==> config.mk <==
export PLATFORM = ihp-sg13g2
export DESIGN_NAME = scan_sequencer_flat
export DESIGN_NICKNAME = d
export VERILOG_FILES = /design/src/rtl/scan_sequencer_pkg.sv /design/src/rtl/scan_sequencer_if.sv /design/src/rtl/scan_sequencer_timer.sv /design/src/rtl/scan_sequencer.sv /design/src/flat_wrapper.sv
export SDC_FILE = /design/constraint.sdc
export NUM_CORES = 1
export LEC_CHECK = 0
export ABC_CLOCK_PERIOD_IN_PS = 3400
export BUFFER_PORTS_ARGS = -buffer_cell sg13g2_buf_2
export CAP_MARGIN = 20
export CORE_MARGIN = 25
export CORE_UTILIZATION = 65
export CTS_BUF_LIST = sg13g2_buf_2 sg13g2_buf_4 sg13g2_buf_8
export CTS_CLUSTER_DIAMETER = 80
export DETAILED_ROUTE_END_ITERATION = 16
export PLACE_DENSITY_LB_ADDON = 0.25
export SLEW_MARGIN = 25
export SYNTH_ARGS = -nofsm -noshare
export SYNTH_HDL_FRONTEND = slang
export SYNTH_SLANG_ARGS = --single-unit
export TNS_END_PERCENT = 30
==> constraint.sdc <==
create_clock -name fpga_clk -period 3.4 [get_ports fpga_clk]
set_input_delay 0.51 -clock fpga_clk [delete_from_list [all_inputs] [get_ports fpga_clk]]
set_output_delay 0.51 -clock fpga_clk [all_outputs]
set_load 0.01 [all_outputs]
==> src/rtl/scan_sequencer_pkg.sv <==
// Shared types and constants for the antenna scan sequencer.
// Holds the FSM state encoding and the RF path one-hot selects.
package scan_pkg;

    typedef enum logic [2:0] {
        IDLE,
        ROTATE,
        SETTLE,
        SELECT,
        TRIG,
        WAIT_ADC,
        NEXT,
        DONE
    } state_t;

    localparam int unsigned RF_PATHS = 4;

    localparam logic [RF_PATHS-1:0] RF_PATH0 = 4'b0001;
    localparam logic [RF_PATHS-1:0] RF_PATH1 = 4'b0010;
    localparam logic [RF_PATHS-1:0] RF_PATH2 = 4'b0100;
    localparam logic [RF_PATHS-1:0] RF_PATH3 = 4'b1000;

    // Wide enough for the ADC timeout count.
    localparam int unsigned TMR_W = 16;

    function automatic logic [RF_PATHS-1:0] rf_onehot(input logic [1:0] idx);
        logic [RF_PATHS-1:0] sel;
        sel = RF_PATH0;
        case (idx)
            2'd0: sel = RF_PATH0;
            2'd1: sel = RF_PATH1;
            2'd2: sel = RF_PATH2;
            2'd3: sel = RF_PATH3;
            default: sel = RF_PATH0;
        endcase
        return sel;
    endfunction

endpackage

==> src/rtl/scan_sequencer_if.sv <==
// Control/status bundle between the scan sequencer and its surroundings.
// master drives the stimulus side (buttons, tick, ADC), slave is the sequencer.
interface scan_sequencer_if #(
    parameter int unsigned ANG_W = 10
);
    import scan_pkg::*;

    logic                start;
    logic                abort;
    logic                stp_tick;
    logic [3:0]          cfg_steps;
    logic [ANG_W-1:0]    cfg_points;
    logic                adc_done;

    logic                rot_step;
    logic [RF_PATHS-1:0] rf_sw;
    logic                adc_trg;
    logic                busy;
    logic                scan_done;
    logic [ANG_W-1:0]    rot_count;
    logic                err_tmo;

    modport master (
        output start, abort, stp_tick, cfg_steps, cfg_points, adc_done,
        input  rot_step, rf_sw, adc_trg, busy, scan_done, rot_count, err_tmo
    );

    modport slave (
        input  start, abort, stp_tick, cfg_steps, cfg_points, adc_done,
        output rot_step, rf_sw, adc_trg, busy, scan_done, rot_count, err_tmo
    );

endinterface

==> src/rtl/scan_sequencer_timer.sv <==
// Loadable down-counter with count enable and a zero flag.
// Load wins over enable; the count parks at zero.
module seq_timer
    import scan_pkg::*;
#(
    parameter int unsigned W = TMR_W
) (
    input  logic         fpga_clk,
    input  logic         rst,
    input  logic         i_load,
    input  logic [W-1:0] i_load_val,
    input  logic         i_en,
    output logic         o_zero
);

    logic [W-1:0] r_count;

    always_ff @(posedge fpga_clk or negedge rst) begin
        if (!rst) begin
            r_count <= '0;
        end else if (i_load) begin
            r_count <= i_load_val;
        end else if (i_en && (r_count != '0)) begin
            r_count <= r_count - 1'b1;
        end
    end

    assign o_zero = (r_count == '0);

endmodule

==> src/rtl/scan_sequencer.sv <==
// Antenna scan sequencer: rotate, settle, then sweep four RF paths with one
// ADC conversion each, for every angular point. All outputs are registered.
module scan_sequencer
    import scan_pkg::*;
#(
    parameter int unsigned ANG_W        = 10,
    parameter int unsigned SETTLE_TICKS = 3,
    parameter int unsigned GUARD_CLKS   = 50,
    parameter int unsigned ADC_TMO      = 5000
) (
    input logic        fpga_clk,
    input logic        rst,
    scan_sequencer_if.slave bus
);

    // Timer is loaded with N-1 and the terminal event fires on the zero count.
    localparam logic [TMR_W-1:0] SETTLE_M1 = TMR_W'(SETTLE_TICKS - 1);
    localparam logic [TMR_W-1:0] GUARD_M1  = TMR_W'(GUARD_CLKS - 1);
    localparam logic [TMR_W-1:0] TMO_M1    = TMR_W'(ADC_TMO - 1);

    state_t              r_state, w_state_d;
    logic [3:0]          r_steps_m1, w_steps_m1_d;
    logic [ANG_W-1:0]    r_points, w_points_d;
    logic [ANG_W-1:0]    r_rot_count, w_rot_count_d;
    logic [1:0]          r_rf_idx, w_rf_idx_d;
    logic [RF_PATHS-1:0] r_rf_sw, w_rf_sw_d;
    logic                r_busy, w_busy_d;
    logic                r_rot_step, w_rot_step_d;
    logic                r_adc_trg, w_adc_trg_d;
    logic                r_scan_done, w_scan_done_d;
    logic                r_err_tmo, w_err_tmo_d;

    logic                w_tmr_load;
    logic [TMR_W-1:0]    w_tmr_val;
    logic                w_tmr_en;
    logic                w_tmr_zero;
    logic [3:0]          w_steps_in_m1;

    // A step count of zero behaves as one step.
    assign w_steps_in_m1 = (bus.cfg_steps == 4'd0) ? 4'd0 : (bus.cfg_steps - 4'd1);

    seq_timer #(
        .W (TMR_W)
    ) u_timer (
        .fpga_clk   (fpga_clk),
        .rst        (rst),
        .i_load     (w_tmr_load),
        .i_load_val (w_tmr_val),
        .i_en       (w_tmr_en),
        .o_zero     (w_tmr_zero)
    );

    always_comb begin
        w_state_d     = r_state;
        w_steps_m1_d  = r_steps_m1;
        w_points_d    = r_points;
        w_rot_count_d = r_rot_count;
        w_rf_idx_d    = r_rf_idx;
        w_rf_sw_d     = r_rf_sw;
        w_busy_d      = r_busy;
        w_err_tmo_d   = r_err_tmo;
        w_rot_step_d  = 1'b0;
        w_adc_trg_d   = 1'b0;
        w_scan_done_d = 1'b0;
        w_tmr_load    = 1'b0;
        w_tmr_val     = '0;
        w_tmr_en      = 1'b0;

        if ((r_state != IDLE) && bus.abort) begin
            w_state_d = IDLE;
            w_rf_sw_d = '0;
            w_busy_d  = 1'b0;
        end else begin
            case (r_state)
                IDLE: begin
                    if (bus.start && !bus.abort) begin
                        w_steps_m1_d  = w_steps_in_m1;
                        w_points_d    = bus.cfg_points;
                        w_rot_count_d = '0;
                        w_rf_idx_d    = '0;
                        w_err_tmo_d   = 1'b0;
                        w_busy_d      = 1'b1;
                        w_tmr_load    = 1'b1;
                        w_tmr_val     = {{(TMR_W-4){1'b0}}, w_steps_in_m1};
                        w_state_d     = (bus.cfg_points == '0) ? DONE : ROTATE;
                    end
                end

                ROTATE: begin
                    w_tmr_en = bus.stp_tick;
                    if (bus.stp_tick) begin
                        w_rot_step_d = 1'b1;
                        if (w_tmr_zero) begin
                            w_tmr_load = 1'b1;
                            w_tmr_val  = SETTLE_M1;
                            w_state_d  = SETTLE;
                        end
                    end
                end

                SETTLE: begin
                    w_tmr_en = bus.stp_tick;
                    if (bus.stp_tick && w_tmr_zero) begin
                        w_rf_idx_d = 2'd0;
                        w_rf_sw_d  = rf_onehot(2'd0);
                        w_tmr_load = 1'b1;
                        w_tmr_val  = GUARD_M1;
                        w_state_d  = SELECT;
                    end
                end

                SELECT: begin
                    w_tmr_en = 1'b1;
                    if (w_tmr_zero) begin
                        w_adc_trg_d = 1'b1;
                        w_state_d   = TRIG;
                    end
                end

                TRIG: begin
                    w_tmr_load = 1'b1;
                    w_tmr_val  = TMO_M1;
                    w_state_d  = WAIT_ADC;
                end

                WAIT_ADC: begin
                    w_tmr_en = 1'b1;
                    if (bus.adc_done) begin
                        w_state_d = NEXT;
                    end else if (w_tmr_zero) begin
                        w_err_tmo_d = 1'b1;
                        w_state_d   = NEXT;
                    end
                end

                NEXT: begin
                    if (r_rf_idx != 2'd3) begin
                        w_rf_idx_d = r_rf_idx + 2'd1;
                        w_rf_sw_d  = rf_onehot(r_rf_idx + 2'd1);
                        w_tmr_load = 1'b1;
                        w_tmr_val  = GUARD_M1;
                        w_state_d  = SELECT;
                    end else begin
                        w_rf_sw_d = '0;
                        if (r_rot_count == (r_points - 1'b1)) begin
                            w_state_d = DONE;
                        end else begin
                            w_rot_count_d = r_rot_count + 1'b1;
                            w_tmr_load    = 1'b1;
                            w_tmr_val     = {{(TMR_W-4){1'b0}}, r_steps_m1};
                            w_state_d     = ROTATE;
                        end
                    end
                end

                DONE: begin
                    w_scan_done_d = 1'b1;
                    w_busy_d      = 1'b0;
                    w_state_d     = IDLE;
                end

                default: begin
                    w_state_d = IDLE;
                end
            endcase
        end
    end

    always_ff @(posedge fpga_clk or negedge rst) begin
        if (!rst) begin
            r_state     <= IDLE;
            r_steps_m1  <= '0;
            r_points    <= '0;
            r_rot_count <= '0;
            r_rf_idx    <= '0;
            r_rf_sw     <= '0;
            r_busy      <= 1'b0;
            r_rot_step  <= 1'b0;
            r_adc_trg   <= 1'b0;
            r_scan_done <= 1'b0;
            r_err_tmo   <= 1'b0;
        end else begin
            r_state     <= w_state_d;
            r_steps_m1  <= w_steps_m1_d;
            r_points    <= w_points_d;
            r_rot_count <= w_rot_count_d;
            r_rf_idx    <= w_rf_idx_d;
            r_rf_sw     <= w_rf_sw_d;
            r_busy      <= w_busy_d;
            r_rot_step  <= w_rot_step_d;
            r_adc_trg   <= w_adc_trg_d;
            r_scan_done <= w_scan_done_d;
            r_err_tmo   <= w_err_tmo_d;
        end
    end

    assign bus.rot_step  = r_rot_step;
    assign bus.rf_sw     = r_rf_sw;
    assign bus.adc_trg   = r_adc_trg;
    assign bus.busy      = r_busy;
    assign bus.scan_done = r_scan_done;
    assign bus.rot_count = r_rot_count;
    assign bus.err_tmo   = r_err_tmo;

endmodule

==> src/flat_wrapper.sv <==
// flat-port wrapper written by rule: the top's interface ports become plain ports
module scan_sequencer_flat import scan_pkg::*;
#(
    parameter int unsigned ANG_W        = 10,
    parameter int unsigned SETTLE_TICKS = 3,
    parameter int unsigned GUARD_CLKS   = 50,
    parameter int unsigned ADC_TMO      = 5000
)
  (fpga_clk, rst, bus_start, bus_abort, bus_stp_tick, bus_cfg_steps, bus_cfg_points, bus_adc_done, bus_rot_step, bus_rf_sw, bus_adc_trg, bus_busy, bus_scan_done, bus_rot_count, bus_err_tmo);
  scan_sequencer_if #(.ANG_W(ANG_W)) bus_i ();
  input logic fpga_clk;
  input logic rst;
  input wire logic [$bits(bus_i.start)-1:0] bus_start;
  input wire logic [$bits(bus_i.abort)-1:0] bus_abort;
  input wire logic [$bits(bus_i.stp_tick)-1:0] bus_stp_tick;
  input wire logic [$bits(bus_i.cfg_steps)-1:0] bus_cfg_steps;
  input wire logic [$bits(bus_i.cfg_points)-1:0] bus_cfg_points;
  input wire logic [$bits(bus_i.adc_done)-1:0] bus_adc_done;
  output wire logic [$bits(bus_i.rot_step)-1:0] bus_rot_step;
  output wire logic [$bits(bus_i.rf_sw)-1:0] bus_rf_sw;
  output wire logic [$bits(bus_i.adc_trg)-1:0] bus_adc_trg;
  output wire logic [$bits(bus_i.busy)-1:0] bus_busy;
  output wire logic [$bits(bus_i.scan_done)-1:0] bus_scan_done;
  output wire logic [$bits(bus_i.rot_count)-1:0] bus_rot_count;
  output wire logic [$bits(bus_i.err_tmo)-1:0] bus_err_tmo;
  assign bus_i.start = bus_start;
  assign bus_i.abort = bus_abort;
  assign bus_i.stp_tick = bus_stp_tick;
  assign bus_i.cfg_steps = bus_cfg_steps;
  assign bus_i.cfg_points = bus_cfg_points;
  assign bus_i.adc_done = bus_adc_done;
  assign bus_rot_step = bus_i.rot_step;
  assign bus_rf_sw = bus_i.rf_sw;
  assign bus_adc_trg = bus_i.adc_trg;
  assign bus_busy = bus_i.busy;
  assign bus_scan_done = bus_i.scan_done;
  assign bus_rot_count = bus_i.rot_count;
  assign bus_err_tmo = bus_i.err_tmo;
  scan_sequencer #(.ANG_W(ANG_W), .SETTLE_TICKS(SETTLE_TICKS), .GUARD_CLKS(GUARD_CLKS), .ADC_TMO(ADC_TMO)) u_core (.fpga_clk(fpga_clk), .rst(rst), .bus(bus_i));
endmodule
# After elaboration in Yosys (flattened, before gate mapping)
# Cells that the tools add are included.
# W data, S select, Z words.
# classes
n_bitwise,1
n_addsub,5
n_reduce_logical,27
n_mux,60
n_eq_ne,25
# op_table
cell,count
$mux W16,5
$pmux W16 S5,1
$mux W3,11
$mux W10,3
$mux W4,6
$pmux W3 S8,1
$mux W1,20
$pmux W10 S2,1
$logic_not A16 Y1,1
$pmux W4 S4,1
$reduce_bool A16 Y1,1
$sub A16 B1 Y16 const B,1
$reduce_and A5 Y1,3
$eq A3 B3 Y1 const B,4
$ne A3 B1 Y1 const B,4
$reduce_bool A3 Y1,4
$add A10 B1 Y10 const B,1
$eq A10 B10 Y1,1
$logic_not A10 Y1,1
$sub A10 B1 Y10 const B,1
$mux W2,4
$ne A2 B1 Y1 const B,4
$ne A2 B2 Y1 const B,4
$pmux W4 S2,1
23 further kinds,34
# word_totals
regBits,54
elab_cells,130

# Depth between registers and ports, before layout
# Gate-level depths: netlist of run 1.
# depth
depth_word,7
ltp_mapped,12
mapped_depth_nobuf,7

# Hierarchy
# Synthesis of run 1 repeated with hierarchy kept, for this count alone.
# hier_totals
cells_unflattened,398
hier_area_um2,6081.5
# modules_own_cells
mod,area_per_inst_um2,cells_per_inst,instances,seq_area_each_um2
scan_sequencer,4280.1,281,1,1861.6
seq_timer,1801.4,117,1,783.8

# Worst setup path after synthesis of run 1
# Ideal clock, no wire load.
# synth_path
kind,register to register
start,reg u_core.r_points[1]
end,reg u_core.u_timer.r_count[4]
required_ps,3262
setup_ps,138
arrival_time_ps,1553
path_slack_ps,1709
path_stages_with_launch,13
period_less_slack_ps,1691
cell_sequence,dfrbpq_1 -> buf_16 -> or4_1 -> buf_4 -> nor2_1 -> mux2_2 -> a221oi_1 -> buf_4 -> a21o_2 -> buf_8 -> nand2_2 -> buf_8 -> a221oi_1
# synth_via
elab_chain_cells,7
# synth_lines
item,line_no,rtl
"start, declared",scan_sequencer.sv:23,"logic [ANG_W-1:0] r_points, w_points_d;"
"start signal, assigned",scan_sequencer.sv:185,r_points <= w_points_d;
$sub A10 B1 Y10 *,scan_sequencer.sv:145,if (r_rot_count == (r_points - 1'b1)) begin
$eq A10 B10 Y1 *,scan_sequencer.sv:145,
$mux W1 *,scan_sequencer.sv:145,
$mux W1 *,scan_sequencer.sv:137,if (r_rf_idx != 2'd3) begin
$pmux W1 S5 *,scan_sequencer.sv:74,case (r_state)
$mux W1 *,scan_sequencer.sv:69,if ((r_state != IDLE) && bus.abort) begin
$mux W16 / $reduce_bool A2 Y1 (equally long branches),-,
"end signal, assigned",scan_sequencer_timer.sv:22,r_count <= i_load_val;
"end signal, assigned",scan_sequencer_timer.sv:24,r_count <= r_count - 1'b1;
"end, declared",scan_sequencer_timer.sv:16,logic [W-1:0] r_count;
# Mark *: on every way between the ends. The rest lies on a longest branch, timed or not.
# A chain may end at the register's enable or synchronous reset.

# Final worst setup path of run 1
# layout_path
start,reg u_core.r_points[1]
end,"reg u_core.r_rot_count[1], in the netlist u_core.bus.rot_count[1]"
# layout_via
elab_chain_cells,4
# layout_lines
item,line_no,rtl
$sub A10 B1 Y10,scan_sequencer.sv:145,
$eq A10 B10 Y1,scan_sequencer.sv:145,
$ne A2 B2 Y1 (no line),-,
$reduce_and A5 Y1 (no line),-,
"end signal, assigned",scan_sequencer.sv:186,r_rot_count <= w_rot_count_d;
"end, declared",scan_sequencer.sv:24,"logic [ANG_W-1:0] r_rot_count, w_rot_count_d;"
# No other way between the ends.

==> metrics, run 1 <==
Synth top area share 0.416; mux cell area share after synthesis 0.0547; n_diodes 0; area share of xor/xnor cells in the synthesized design 0.0274; Req. time, crit path 3.51 ns; Post-layout nets 477; port bufs 38; Mapped Area 6360 um2; die area 22200 um2; routed vias/inst 6.87; Tot GR Track Use 0.0769; hold slack 0.302 ns; CTS H-tree depth 3; RSZ-0062 raised after global routing no; Worst Clk Skew 0.0111 ns; antenna violations before repair 0; hold path cells 2; most area-consuming cells after synthesis dfrbpq_1 42%, o21ai_1 6.0%, mux2_1 4.8%, nor3_1 4.3%, nand2_1 3.1%; critical path depth 9; Power Dens Cells 318 nW/um2; setup TNS 0 ns; num rows 25; status finished clean; cell count after synthesis 415; worst ir drop on vdd 4.07 mV; most common cell in the netlist dfrbpq_1; Syn Nets 435; max frequency 0.432 GHz; final setup fails 0; clock slew at reported path FFs 0.05 ns; fin crit period 2.31 ns; gr ovfl total 0; crit share post-route 0.681; vias in the first global route 3278; Post-DP HPWL 9370 um; RePlAce Congestion 0.487; Num CTS Buffers 9; worst r2r path cells 9; crit path DAT 2.42 ns; Gates resized, CTS repair 0; cell taking the most area after synthesis dfrbpq_1; simple-gate area share of the yosys netlist 0.255; max-fanout violation count 0; Mean Syn Cell Area 15.3 um2; DRC viols 0; CP top delay family compound AO/OA/AOI/OAI gates; DR vias 3138; post-synth cell types 38; Synth top cells by count 54 x dfrbpq_1, 42 x o21ai_1, 30 x nor3_1; Crit. End Element flop; compound-cell area share of the yosys netlist 0.158; Worst-Margin Slew 0.606 ns; Clk Latency, worst-skew pair 0.24 ns; DRT antenna net count 0; wire per inst 26.0 um; clk buf depth 2; CP Buf/Inv Count 2; class of the tightest hold or removal check flop to flop; Seq/Total Area, Yosys 0.416; Synth Register Bits 54; tap cell count 0; Core ar. 9300 um2; CTS Hold Bufs 0; I/O pins 39; Crit Path Class flop to flop; area delta synth->final 3.88%; Initial Util 0.684; crit path cell chain or4_1, buf_1, nor2_1, mux2_2, a221oi_1, a21o_1, buf_1, mux2_1, a21oi_1; Hold Vio Cnt, Final 0; DIE WIDTH 149 um; Initial DRC Count 305; clk root buf buf_4; Startpoint Class flop; postcts setup bufs 0; slowest stage cell, crit path a221oi_1; layout cell share with drive strength beyond 1 0.127; routed wire length 11900 um; Die Span Y 149 um; Crit Path Max Fanout 8; TritonCTS clock tree built; largest family of logic cells by synthesized area simple AND/OR/NAND/NOR gates; max_slew headroom 0.758; static leakage 199 nW; Syn. warnings 1; first-pass GRT wire length 19900 um; largest net degree at the start of global routing 9; slowest stage delay, CP 0.50 ns; max-slew violations 0; CTS Sinks 54; first-pass detailed-route iteration total 4; most used cell, CP buf_1; predominant post-synthesis flop cell dfrbpq_1; Max-Cap Viols 0
-- stage by stage --
step                      utilization  cells  total power (W)  area [um2]  setup slack, ns
after floorplan                     -    415          0.00177        6360             1.71
final                           0.711    457          0.00210        6610             1.09
after detailed placement        0.696    446          0.00186        6470             1.13
after global placement          0.696    446          0.00183        6470             1.26
after CTS                       0.711    457          0.00209        6610             1.10
after global routing            0.711    457          0.00222        6610            0.851
-- worst paths after layout --
check / start / slack [ns] / end
min reg2reg: u_core.u_timer.r_count[15]$_DFFE_PN0P_ / 0.30 / u_core.u_timer.r_count[15]$_DFFE_PN0P_
min: u_core.u_timer.r_count[15]$_DFFE_PN0P_ / 0.30 / u_core.u_timer.r_count[15]$_DFFE_PN0P_
max: u_core.r_points[1]$_DFFE_PN0P_ / 1.09 / u_core.bus.rot_count[1]$_DFFE_PN0P_
max in group asynchronous: rst / 2.09 / u_core.bus.rot_count[7]$_DFFE_PN0P_
max reg2reg: u_core.r_points[1]$_DFFE_PN0P_ / 1.09 / u_core.bus.rot_count[1]$_DFFE_PN0P_
min in group asynchronous: rst / 0.51 / u_core.u_timer.r_count[4]$_DFFE_PN0P_
-- placed cells by master (no fill, tap or decap), types with 14 or more instances in the layout --
cell,Yosys,layout
inv_1,24,26
mux2_1,17,17
o21ai_1,42,42
nor4_1,14,14
nor2_1,27,27
buf_1,13,28
nand2_1,27,27
a21oi_1,18,18
buf_2,7,38
nand3_1,16,16
nor3_1,30,30
dfrbpq_1,54,54
-- layout make-up --
cell class                      instances  area (um2)
Multi-Input combinational cell        302        3150
Fill cell                             455        2690
Sequential cell                        54        2650
Inverter                               24         131
Clock buffer                            9         131
Timing Repair Buffer                   66         548
Clock inverter                          2        10.9
-- power by group --
part | switching, W | internal [W]
sequential | 0.000118 | 0.00110
clock | 0.000136 | 0.0000995
combinational | 0.000374 | 0.000274
total | 0.000628 | 0.00147
-- sequential cells by signal (all words and copies together) (netlist names) --
register	flops
u_core.u_timer.r_count	16
u_core.bus.rot_count	10
u_core.r_points	10
u_core.bus.rf_sw	4
u_core.r_steps_m1	4
u_core.r_state	3
u_core.r_rf_idx	2
u_core.bus.adc_trg	1
u_core.bus.busy	1
u_core.bus.err_tmo	1
u_core.bus.rot_step	1
u_core.bus.scan_done	1
-- logic make-up after synthesis --
| logic type | Yosys count |
|---|---|
| flops | 54 |
| buf+inv | 59 |
| xor+xnor | 12 |
| simple gates | 176 |
| mux | 19 |
| compound gates | 95 |
-- per-layer routing --
layer | part of all wire | up-vias | track usage | wire [um]
Metal4 | 0.039 | 2 | 0 | 463
Metal5 | 0.00059 | - | 0 | 7
Metal1 | - | 1588 | - | -
Metal3 | 0.45 | 99 | 0.122 | 5300
Metal2 | 0.52 | 1449 | 0.194 | 6130
-- tightest hold or removal path: cells and delay by family, from the launching register on --
kind             cells  cell delay, ns
AO/OA/AOI/OAI        1            0.04
flip-flops           1            0.20
AND/OR/NAND/NOR      1            0.03
No activity file was read; power rests on OpenSTA's default activity.
==> inputs of run 2 (changes only) <==
- ABC_CLOCK_PERIOD_IN_PS: 3400 -> 2400
- CORE_UTILIZATION: 65 -> 61
- clock period: 3.4 -> 2.4 ns (I/O delays scaled with it)
==> metrics, run 2 (synthesis results as in run 1) <==
fin crit period 2.06 ns; gr ovfl total 0; max-fanout violation count 0; Max-Cap Viols 0; tap cell count 0; RePlAce Congestion 0.460; Power Dens Cells 446 nW/um2; CTS Hold Bufs 0; max-slew violations 0; CTS H-tree depth 3; Clk Latency, worst-skew pair 0.23 ns; I/O pins 39; static leakage 237 nW; Gates resized, CTS repair 0; die area 23100 um2; Design Area, Final 6630 um2; clk buf depth 2; slack of the critical path 0.337 ns; Post-DP HPWL 9110 um; DIE WIDTH 152 um; worst ir drop on vdd 5.53 mV; Crit Path Class flop to flop; Core ar. 9950 um2; antenna violations before repair 0; layout cell share with drive strength beyond 1 0.129; crit share post-route 0.859; routed vias/inst 6.71; area delta synth->final 4.13%; first-pass detailed-route iteration total 4; Die Span Y 152 um; DR vias 3080; post-place instance area 6490 um2; TritonCTS clock tree built; most frequent cells in the layout 54 x dfrbpq_1, 42 x o21ai_1, 39 x buf_2; Place WS 0.399 ns; CTS Sinks 54; Crit. End Element flop; DRC viols 0; first-pass GRT wire length 19100 um; Worst Clk Skew 0.0116 ns; max_slew headroom 0.834; WL Metal2 6130 um; clock slew at reported path FFs 0.05 ns; Startpoint Class flop; Hold Vio Cnt, Final 0; max frequency 0.485 GHz; Tot GR Track Use 0.0689; Metal3 wire len 5120 um; largest net degree at the start of global routing 9; Crit Path Max Fanout 8; clk root buf buf_4; num rows 26; crit path DAT 2.15 ns; Num CTS Buffers 9; Initial Util 0.639; final setup fails 0; Worst-Margin Slew 0.417 ns; setup TNS 0 ns; DRT antenna net count 0; vias in the first global route 3076; routed wire length 11600 um; status finished clean; class of the tightest hold or removal check flop to flop; postcts setup bufs 0; wire per inst 25.4 um; Metal4 WL post-DR 385 um; commonest non-fill, non-tap cell in the layout dfrbpq_1; Req. time, crit path 2.49 ns; Post-layout nets 479; port bufs 38; max reg flops 16; n_diodes 0; Top reg by flops u_core.u_timer.r_count; Initial DRC Count 274; RSZ-0062 raised after global routing no
-- run 2: cell types whose count changed in the layout (fill, tap and decap cells not counted) --
cell / change
buf_1: +1
buf_2: +1
-- run 2: cell type report --
type,instances,area (um2)
clock buffer,9,131
clock inverter,2,10.9
fill,522,3330
inverter,24,131
multi-input combinational,302,3150
sequential,54,2650
timing repair buffer,68,564
-- run 2: report_power, final --
group          switching, W  internal [W]
Sequential         0.000155       0.00156
Combinational      0.000514      0.000391
Clock              0.000196      0.000141
Total              0.000866       0.00209
-- run 2: worst max-delay path: stages, from the launching register on --
cell and delay, ns:
dfrbpq_1 0.24, or4_1 0.24, buf_1 0.15, nor2_1 0.10
mux2_2 0.19, a221oi_1 0.28, buf_1 0.19, a21oi_2 0.08
buf_1 0.19, o21ai_1 0.15, a221oi_1 0.10
-- run 2: worst paths after layout --
kind | to | slack, ns | startpoint | depth (start not counted)
max | u_core.u_timer.r_count[4]$_DFFE_PN0P_ | 0.34 | u_core.r_points[1]$_DFFE_PN0P_ | 10
min | u_core.u_timer.r_count[15]$_DFFE_PN0P_ | 0.29 | u_core.u_timer.r_count[15]$_DFFE_PN0P_ | 2
max reg2reg | u_core.u_timer.r_count[4]$_DFFE_PN0P_ | 0.34 | u_core.r_points[1]$_DFFE_PN0P_ | 10
min reg2reg | u_core.u_timer.r_count[15]$_DFFE_PN0P_ | 0.29 | u_core.u_timer.r_count[15]$_DFFE_PN0P_ | 2
max in group asynchronous | u_core.r_points[5]$_DFFE_PN0P_ | 1.43 | rst | 4
min in group asynchronous | u_core.r_state[1]$_DFFE_PN0P_ | 0.32 | rst | 1
-- run 2: per-layer routing --
layer   vias to the layer above  share of wire  global-route usage
Metal5                        -              0                   0
Metal4                        0          0.033             0.00154
Metal3                       71           0.44               0.105
Metal2                     1421           0.53               0.177
Metal1                     1588              -                   -
-- run 2: through the flow --
stage          instances  utilization  total power, W  hold WS (ns)
2_1_floorplan        415            -         0.00250         0.264
3_3_place_gp         448        0.652         0.00259         0.276
3_5_place_dp         448        0.652         0.00262         0.282
4_1_cts              459        0.666         0.00295         0.292
6_report             459        0.666         0.00296         0.292
5_1_grt              459        0.666         0.00313         0.299
==> inputs of run 3 (changes only) <==
- ABC_CLOCK_PERIOD_IN_PS: 2400 -> 2200
- CORE_UTILIZATION: 61 -> 30
- clock period: 2.4 -> 2.2 ns (I/O delays scaled with it)
==> metrics, run 3 (synthesis results as in run 1) <==
status finished clean; tap cell count 0; Power Dens Cells 509 nW/um2; Initial Util 0.306; fillcell total 1400; clk buf depth 2; RePlAce Congestion 0.487; slowest stage delay, CP 0.27 ns; DR vias 3083; commonest non-fill, non-tap cell in the layout dfrbpq_1; max frequency 0.514 GHz; Worst Clk Skew 0.00601 ns; routed wire length 12900 um; final core occ 0.324; wire per inst 27.8 um; crit path cell chain or4_1, buf_1, nor2_1, mux2_1, a22oi_1, a21oi_2, buf_1, mux2_1, a21o_1; Die Span Y 196 um; worst ir drop on vdd 9.87 mV; max_slew headroom 0.863; Crit Path Max Fanout 8; routed vias/inst 6.63; largest net degree at the start of global routing 9; DRC viols 0; Post-DP HPWL 10200 um; WL Metal2 6860 um; max-slew violations 0; first-pass GRT wire length 20500 um; Metal3 wire len 5720 um; clk root buf buf_8; final setup fails 0; layout cell share with drive strength beyond 1 0.129; static leakage 900 nW; Crit. End Element flop; most frequent cells in the layout 54 x dfrbpq_1, 42 x o21ai_1, 40 x buf_2; fin crit period 1.95 ns; Core ar. 20800 um2; Num CTS Buffers 9; CTS Sinks 54; top sig layer Metal4; Gates resized, CTS repair 0; crit path DAT 2.01 ns; gr ovfl total 0; DRT antenna net count 0; die area 38300 um2; CP Buf/Inv Count 2; port bufs 38; Initial DRC Count 193; Worst-Margin Slew 0.343 ns; max-fanout violation count 0; Max-Cap Viols 0; class of the tightest hold or removal check flop to flop; TritonCTS clock tree built; DIE WIDTH 196 um; CP top delay family compound AO/OA/AOI/OAI gates; n_diodes 0; Top reg by flops u_core.u_timer.r_count; vias in the first global route 3168; clock slew at reported path FFs 0.03 ns; Req. time, crit path 2.26 ns; Metal4 WL post-DR 365 um; CTS H-tree depth 3; setup TNS 0 ns; antenna violations before repair 0; slowest stage cell, crit path or4_1; I/O pins 39; Hold Vio Cnt, Final 0; Startpoint Class flop; Post-layout nets 485; Tot GR Track Use 0.0457; num rows 38; postcts setup bufs 0; area delta synth->final 6.13%; crit share post-route 0.884; max reg flops 16; Crit Path Class flop to flop; Clk Latency, worst-skew pair 0.18 ns; CTS Hold Bufs 0; RSZ-0062 raised after global routing no; first-pass detailed-route iteration total 4
## run 3: worst paths after layout
check | from | endpoint | slack, ns | cells past startpoint
hold / removal | u_core.u_timer.r_count[15]$_DFFE_PN0P_ | u_core.u_timer.r_count[15]$_DFFE_PN0P_ | 0.30 | 2
setup / recovery | u_core.r_points[1]$_DFFE_PN0P_ | u_core.bus.rot_count[6]$_DFFE_PN0P_ | 0.25 | 9
hold reg to reg | u_core.u_timer.r_count[15]$_DFFE_PN0P_ | u_core.u_timer.r_count[15]$_DFFE_PN0P_ | 0.30 | 2
min in group asynchronous | rst | u_core.u_timer.r_count[4]$_DFFE_PN0P_ | 0.41 | 1
setup reg to reg | u_core.r_points[1]$_DFFE_PN0P_ | u_core.bus.rot_count[6]$_DFFE_PN0P_ | 0.25 | 9
max in group asynchronous | rst | u_core.u_timer.r_count[13]$_DFFE_PN0P_ | 1.22 | 3
## run 3: worst reg2reg max path, stage by stage, from the launching register on
cell and delay [ns]:
dfrbpq_1 0.23, or4_1 0.27, buf_1 0.14, nor2_1 0.09
mux2_1 0.17, a22oi_1 0.27, a21oi_2 0.18, buf_1 0.20
mux2_1 0.16, a21o_1 0.11
## run 3: per-layer routing
| layer | global-route usage | up-vias |
|---|---|---|
| Metal1 | - | 1607 |
| Metal2 | 0.113 | 1409 |
| Metal3 | 0.0729 | 67 |
| Metal4 | 0.000912 | 0 |
| Metal5 | 0 | - |
## run 3: final cells by class
class,instances,area [um2],share of cell area
Clock buffer,9,212,0.0314
Clock inverter,2,10.9,0.00161
Inverter,24,131,0.0193
Multi-Input combinational cell,302,3150,0.466
Sequential cell,54,2650,0.392
Timing Repair Buffer,74,610,0.0902
## run 3: stage by stage
step / total power [W] / worst slack [ns] / hold WS, ns / instance area (um2) / cells
2_1_floorplan: 0.00273 / 0.509 / 0.264 / 6360 / 415
3_3_place_gp: 0.00289 / 0.316 / 0.279 / 6530 / 454
3_5_place_dp: 0.00291 / 0.267 / 0.292 / 6530 / 454
4_1_cts: 0.00346 / 0.250 / 0.301 / 6760 / 465
5_1_grt: 0.00365 / 0.116 / 0.319 / 6760 / 465
6_report: 0.00344 / 0.254 / 0.296 / 6760 / 465
## run 3: power breakdown
| group | internal [W] | switching, W |
|---|---|---|
| registers | 0.00171 | 0.000185 |
| clock network | 0.000304 | 0.000238 |
| logic | 0.000437 | 0.000569 |
| total | 0.00245 | 0.000992 |
